==> config.mk <==
export PLATFORM = ihp-sg13g2
export DESIGN_NAME = k053251_reg_sequencer
export DESIGN_NICKNAME = d
export VERILOG_FILES = /design/src/rtl/k053251_reg_sequencer.sv
export SDC_FILE = /design/constraint.sdc
export NUM_CORES = 1
export LEC_CHECK = 0
export BUFFER_PORTS_ARGS = -buffer_cell sg13g2_buf_4
export CORE_UTILIZATION = 65
export CTS_CLUSTER_SIZE = 5
export DETAILED_ROUTE_END_ITERATION = 8
export GPL_ROUTABILITY_DRIVEN = 0
export GPL_TIMING_DRIVEN = 0
export PLACE_DENSITY = 0.84
export SLEW_MARGIN = 10
export SYNTH_ARGS = -nofsm -noshare
export SYNTH_HDL_FRONTEND = slang
export SYNTH_SLANG_ARGS = --single-unit
==> constraint.sdc <==
create_clock -name CLK -period 3.55 [get_ports CLK]
set_input_delay 0.355 -clock CLK [delete_from_list [all_inputs] [get_ports CLK]]
set_output_delay 0.355 -clock CLK [all_outputs]
set_load 0.005 [all_outputs]
==> src/rtl/k053251_reg_sequencer.sv <==
// Shadow register file and VBLANK-gated write sequencer for the k053251 priority mixer.
// Dirty shadow entries are replayed lowest-index-first over the nCS/ADDR/DIN bus.
module k053251_reg_sequencer #(
  parameter int unsigned T_SETUP = 1,
  parameter int unsigned T_LOW   = 2,
  parameter int unsigned T_HOLD  = 1
) (
  input  logic       CLK,
  input  logic       RESET,
  input  logic       WR_REQ,
  input  logic [3:0] WR_ADDR,
  input  logic [5:0] WR_DATA,
  input  logic       COMMIT,
  input  logic       VBLANK,
  output logic       MIX_NCS,
  output logic [3:0] MIX_ADDR,
  output logic [5:0] MIX_DIN,
  output logic       BUSY,
  output logic       DONE
);

  localparam int unsigned T_MAX1 = (T_SETUP > T_LOW) ? T_SETUP : T_LOW;
  localparam int unsigned T_MAX  = (T_MAX1 > T_HOLD) ? T_MAX1 : T_HOLD;
  localparam int unsigned CW     = (T_MAX > 1) ? $clog2(T_MAX) : 1;

  typedef enum logic [2:0] {
    ST_IDLE   = 3'd0,
    ST_SCAN   = 3'd1,
    ST_SETUP  = 3'd2,
    ST_STROBE = 3'd3,
    ST_HOLD   = 3'd4
  } state_t;

  state_t        state_r, state_s;
  logic [CW-1:0] cnt_r, cnt_s;
  logic [5:0]    shadow_r [13];
  logic [12:0]   dirty_r;
  logic          armed_r;
  logic          vb_q_r, vb_q2_r;
  logic [3:0]    idx_r;
  logic          pend_r;
  logic          mix_ncs_r, busy_r, done_r;
  logic [3:0]    mix_addr_r;
  logic [5:0]    mix_din_r;

  logic          any_dirty_s;
  logic [3:0]    low_idx_s;
  logic          wr_hit_s, wr_cur_s;
  logic          latch_s, done_s, hold_entry_s;

  assign wr_hit_s = WR_REQ && (WR_ADDR <= 4'd12);
  assign wr_cur_s = wr_hit_s && (WR_ADDR == idx_r);

  // Lowest-index dirty entry picker
  always_comb begin
    any_dirty_s = |dirty_r;
    low_idx_s   = 4'd0;
    for (int i = 12; i >= 0; i--) begin
      if (dirty_r[i]) low_idx_s = 4'(i);
      else            low_idx_s = low_idx_s;
    end
  end

  // Next-state and phase-counter logic
  always_comb begin
    state_s      = state_r;
    cnt_s        = (cnt_r != '0) ? cnt_r - CW'(1) : cnt_r;
    latch_s      = 1'b0;
    done_s       = 1'b0;
    hold_entry_s = 1'b0;
    case (state_r)
      ST_IDLE: begin
        if (vb_q_r && !vb_q2_r && armed_r) state_s = ST_SCAN;
        else                               state_s = ST_IDLE;
      end
      ST_SCAN: begin
        if (!vb_q_r) begin
          state_s = ST_IDLE;
        end else if (any_dirty_s) begin
          state_s = ST_SETUP;
          latch_s = 1'b1;
          cnt_s   = CW'(T_SETUP - 1);
        end else begin
          state_s = ST_IDLE;
          done_s  = 1'b1;
        end
      end
      ST_SETUP: begin
        if (cnt_r == '0) begin
          state_s = ST_STROBE;
          cnt_s   = CW'(T_LOW - 1);
        end else begin
          state_s = ST_SETUP;
        end
      end
      ST_STROBE: begin
        if (cnt_r == '0) begin
          state_s      = ST_HOLD;
          cnt_s        = CW'(T_HOLD - 1);
          hold_entry_s = 1'b1;
        end else begin
          state_s = ST_STROBE;
        end
      end
      ST_HOLD: begin
        if (cnt_r == '0) state_s = ST_SCAN;
        else             state_s = ST_HOLD;
      end
      default: state_s = ST_IDLE;
    endcase
  end

  // State, counter, VBLANK sync and registered bus outputs
  always_ff @(posedge CLK or posedge RESET) begin
    if (RESET) begin
      state_r    <= ST_IDLE;
      cnt_r      <= '0;
      vb_q_r     <= 1'b0;
      vb_q2_r    <= 1'b0;
      idx_r      <= 4'd0;
      mix_ncs_r  <= 1'b1;
      busy_r     <= 1'b0;
      done_r     <= 1'b0;
      mix_addr_r <= 4'd0;
      mix_din_r  <= 6'd0;
    end else begin
      state_r   <= state_s;
      cnt_r     <= cnt_s;
      vb_q_r    <= VBLANK;
      vb_q2_r   <= vb_q_r;
      mix_ncs_r <= (state_s != ST_STROBE);
      busy_r    <= (state_s != ST_IDLE);
      done_r    <= done_s;
      if (latch_s) begin
        idx_r      <= low_idx_s;
        mix_addr_r <= low_idx_s;
        mix_din_r  <= shadow_r[low_idx_s];
      end
    end
  end

  // A write to the in-flight entry after its value was latched must keep it dirty
  always_ff @(posedge CLK or posedge RESET) begin
    if (RESET) begin
      pend_r <= 1'b0;
    end else if (latch_s) begin
      pend_r <= wr_hit_s && (WR_ADDR == low_idx_s);
    end else if (wr_cur_s && (state_r == ST_SETUP || state_r == ST_STROBE)) begin
      pend_r <= 1'b1;
    end else begin
      pend_r <= pend_r;
    end
  end

  // Shadow storage and dirty tracking; a CPU write overrides the HOLD-entry clear
  always_ff @(posedge CLK or posedge RESET) begin
    if (RESET) begin
      for (int i = 0; i < 13; i++) shadow_r[i] <= 6'd0;
      dirty_r <= '1;
    end else begin
      if (hold_entry_s && !pend_r) dirty_r[idx_r] <= 1'b0;
      if (wr_hit_s) begin
        dirty_r[WR_ADDR]  <= 1'b1;
        shadow_r[WR_ADDR] <= (WR_ADDR == 4'd12) ? {3'b000, WR_DATA[2:0]} : WR_DATA;
      end
    end
  end

  // Replay arming; COMMIT wins over the DONE clear
  always_ff @(posedge CLK or posedge RESET) begin
    if (RESET)       armed_r <= 1'b1;
    else if (COMMIT) armed_r <= 1'b1;
    else if (done_s) armed_r <= 1'b0;
    else             armed_r <= armed_r;
  end

  assign MIX_NCS  = mix_ncs_r;
  assign MIX_ADDR = mix_addr_r;
  assign MIX_DIN  = mix_din_r;
  assign BUSY     = busy_r;
  assign DONE     = done_r;

endmodule
==> reports/qor.txt <==
Status -> complete, but fails checks
Failing checks -> fanout limit
DIE WIDTH -> 159 um
Arr. time, crit path -> 2.40 ns
Post-DRT Antenna Nets -> 0
Worst r2r src -> dirty_r[7]
Total gr overflow -> 0
WHS Path Cells -> 1
Largest family of logic cells by synthesized area -> multiplexers
Synth warn -> 1
Min-delay src -> VBLANK
Setup WS post-layout -> 1.36 ns
Simple-Gate Fraction of Synth Area -> 0.142
Total power -> 3.87 mW
GRT Total Usage -> 0.102
First-pass iteration count of the detailed router -> 4
Synth Cell Area -> 9930 um^2
Clk root buf -> buf_4
Syn Inst Count -> 471
Max-fanout violation count -> 1
Share of cells above drive strength 1 -> 0.128
CTS max path bufs -> 2
Initial antenna violation count -> 0
RSZ-0062 raised after global routing -> false
Total leakage power -> 330 nW
Area Overhead vs Synth -> 9.80%
Seq/Total Area, Yosys -> 0.553
Max Cap Violations -> 0
# setup viols final -> 0
Initial core utilization -> 0.668
Detailed placement HPWL -> 14200 um
Nets -> 563
Complex-gate fraction of the synthesized area -> 0.0583
Max VDD drop -> 5.67 mV
Fmax -> 0.458 GHz
Synth cell types -> 37
CTS tree -> built
Worst path cell trace -> nand4_1 > a21oi_1 > nand2b_2 > buf_8 > buf_16 > buf_1 > buf_8 > buf_1 > mux4_1 > o21ai_1 > a22oi_1
Placed Cells -> 529
Mux share of post-synthesis cell area -> 0.188
# DRC -> 0
Number of global-route vias before repair -> 4132
Setup TNS -> 0 ns
#FFs+latches synth -> 112
CTS Buf Count -> 17
Diode count -> 0
DRT iter0 DRCs -> 287
Die area -> 25200 um^2
Period utilization -> 0.616
Hold-fix buffers, CTS -> 0
Clk slew on worst S/H paths -> 0.04 ns
Dpl ws -> 1.43 ns
Critical path fanouts, max -> 8
I/O Buffers -> 22
Cts repair resizes -> 0
Max Transition Viols Final -> 0
Fin crit period -> 2.19 ns
FF-to-FF End -> MIX_DIN[4]
FP Rows -> 32
Clock H-tree levels -> 4
CTS Sinks -> 112
Top Family by Delay on Critical Path -> buffers and inverters
Worst setup EP type -> flip-flop
FILL cells -> 590
WL final -> 18500 um
Global-route wire length before repair -> 29200 um
Synth Flop Type -> dfrbpq_1
WHS -> 0.100 ns
Critical Path Start -> dirty_r[7]
Critical Path Source Type -> flip-flop
Total number of vias -> 3973
Worst EP required -> 3.77 ns
Worst stage delay on the critical path -> 0.28 ns
Power Density -> 355 nW/um^2
Vias per cell -> 7.28
Syn avg cell area -> 21.1 um^2
Xor/xnor share of the synthesized area -> 0.0102
Setup Crit Path Kind -> flip-flop to flip-flop
Count of final hold-check violations -> 0
Hold endpoint -> vb_q_r
Buffers & Inverters on Critical Path -> 5
Syn_nets -> 486
Slew of the pin with the lowest slew margin -> 0.539 ns
Hold Path Class -> input pin to flip-flop
Post-route insts no fill -> 546
Placeable Area -> 14900 um^2
Tapcells -> 0
Worst-case reg-to-reg path depth -> 11
Critical path's slowest cell -> buf_1
WL/cell -> 33.9 um
Largest net degree at the start of global routing -> 17
I/O pins -> 28
Setup Skew -> 0.00587 ns
Worst slew margin -> 0.785
Reg2Reg Setup Slack -> 1.36 ns
Post CTS Setup Buffer Count -> 0
Vert. Die Dim -> 159 um
Worst-Skew Late Latency -> 0.34 ns
## metal layers
metal	vias to the layer above	routed length, um	global-route usage
Metal5	-	0	0
Metal4	2	1280	0.00660
Metal3	194	8360	0.162
Metal2	1866	8870	0.251
Metal1	1911	-	-
## cells in the final DEF (no fill, tap or decap), types with 3 or more instances in the layout
master / n
or3_1: 4
a22oi_1: 4
buf_2: 9
nand2_1: 29
nand4_1: 4
dfrbpq_1: 112
nor3_1: 6
buf_1: 55
nor2b_1: 10
nor4_1: 12
mux2_1: 82
nor2_1: 28
and2_1: 10
buf_4: 24
mux4_1: 10
inv_1: 14
buf_8: 21
a21oi_1: 20
xor2_1: 4
nand3_1: 10
xnor2_1: 3
o21ai_1: 25
and4_1: 3
nand2b_1: 11
a221oi_1: 7
or2_1: 5
nor2_2: 9
## sequential cells by signal, summed over array words and instances (netlist names), 3 cells and up
name and cells:
MIX_ADDR 4, state_r 3, shadow_r 78, MIX_DIN 6
dirty_r 13
## cell type report
class / count / area (um^2) / area share
Inverter: 15 / 83.5 / 0.00766
Timing Repair Buffer: 58 / 581 / 0.0533
Multi-Input combinational cell: 309 / 3960 / 0.363
Buffer: 35 / 397 / 0.0365
Sequential cell: 112 / 5490 / 0.503
Clock buffer: 17 / 392 / 0.0360
## cell usage after synthesis (3+ instances only)
master	count	area share
nor2_2	9	0.0099
buf_1	19	0.014
buf_2	9	0.0082
mux4_1	10	0.038
buf_8	5	0.012
and2_1	10	0.0091
inv_1	14	0.0077
xnor2_1	3	0.0044
a22oi_1	4	0.0044
nor3_1	6	0.0055
mux2_1	82	0.15
a221oi_1	7	0.010
nand4_1	4	0.0044
or2_1	5	0.0046
nor2_1	28	0.020
nor2b_1	10	0.0091
and4_1	3	0.0044
nor4_1	12	0.013
xor2_1	4	0.0058
nand2b_1	11	0.010
o21ai_1	25	0.023
dfrbpq_1	112	0.55
a21oi_1	20	0.018
nand3_1	10	0.0091
or3_1	4	0.0051
nand2_1	29	0.021
## stage by stage
step	utilization	cell area, um^2
floorplan	-	9930
global placement	0.689	10200
detailed placement	0.707	10500
CTS	0.733	10900
global route	0.733	10900
finish	0.733	10900
## power breakdown
part / switching, mW / internal [mW] / total, mW
registers: 0.131 / 2.14 / 2.27
logic: 0.468 / 0.491 / 0.959
clock network: 0.295 / 0.341 / 0.636
total: 0.893 / 2.97 / 3.87
## worst max-delay path by stage
stage	to	slack, ns	depth (start not counted)
floorplan	BUSY	1.07	1
global placement	shadow_r[1]	0.42	2
detailed placement	MIX_DIN[4]	1.43	11
CTS	MIX_DIN[4]	1.42	11
global route	MIX_DIN[4]	1.22	11
finish	MIX_DIN[4]	1.36	11
## logic make-up after synthesis
| family | Yosys count |
|---|---|
| AO/OA/AOI/OAI | 58 |
| buffers and inverters | 50 |
| XOR/XNOR | 7 |
| AND/OR/NAND/NOR | 152 |
| flip-flops | 112 |
| multiplexers | 92 |
No activity file was read; power rests on OpenSTA's default activity.
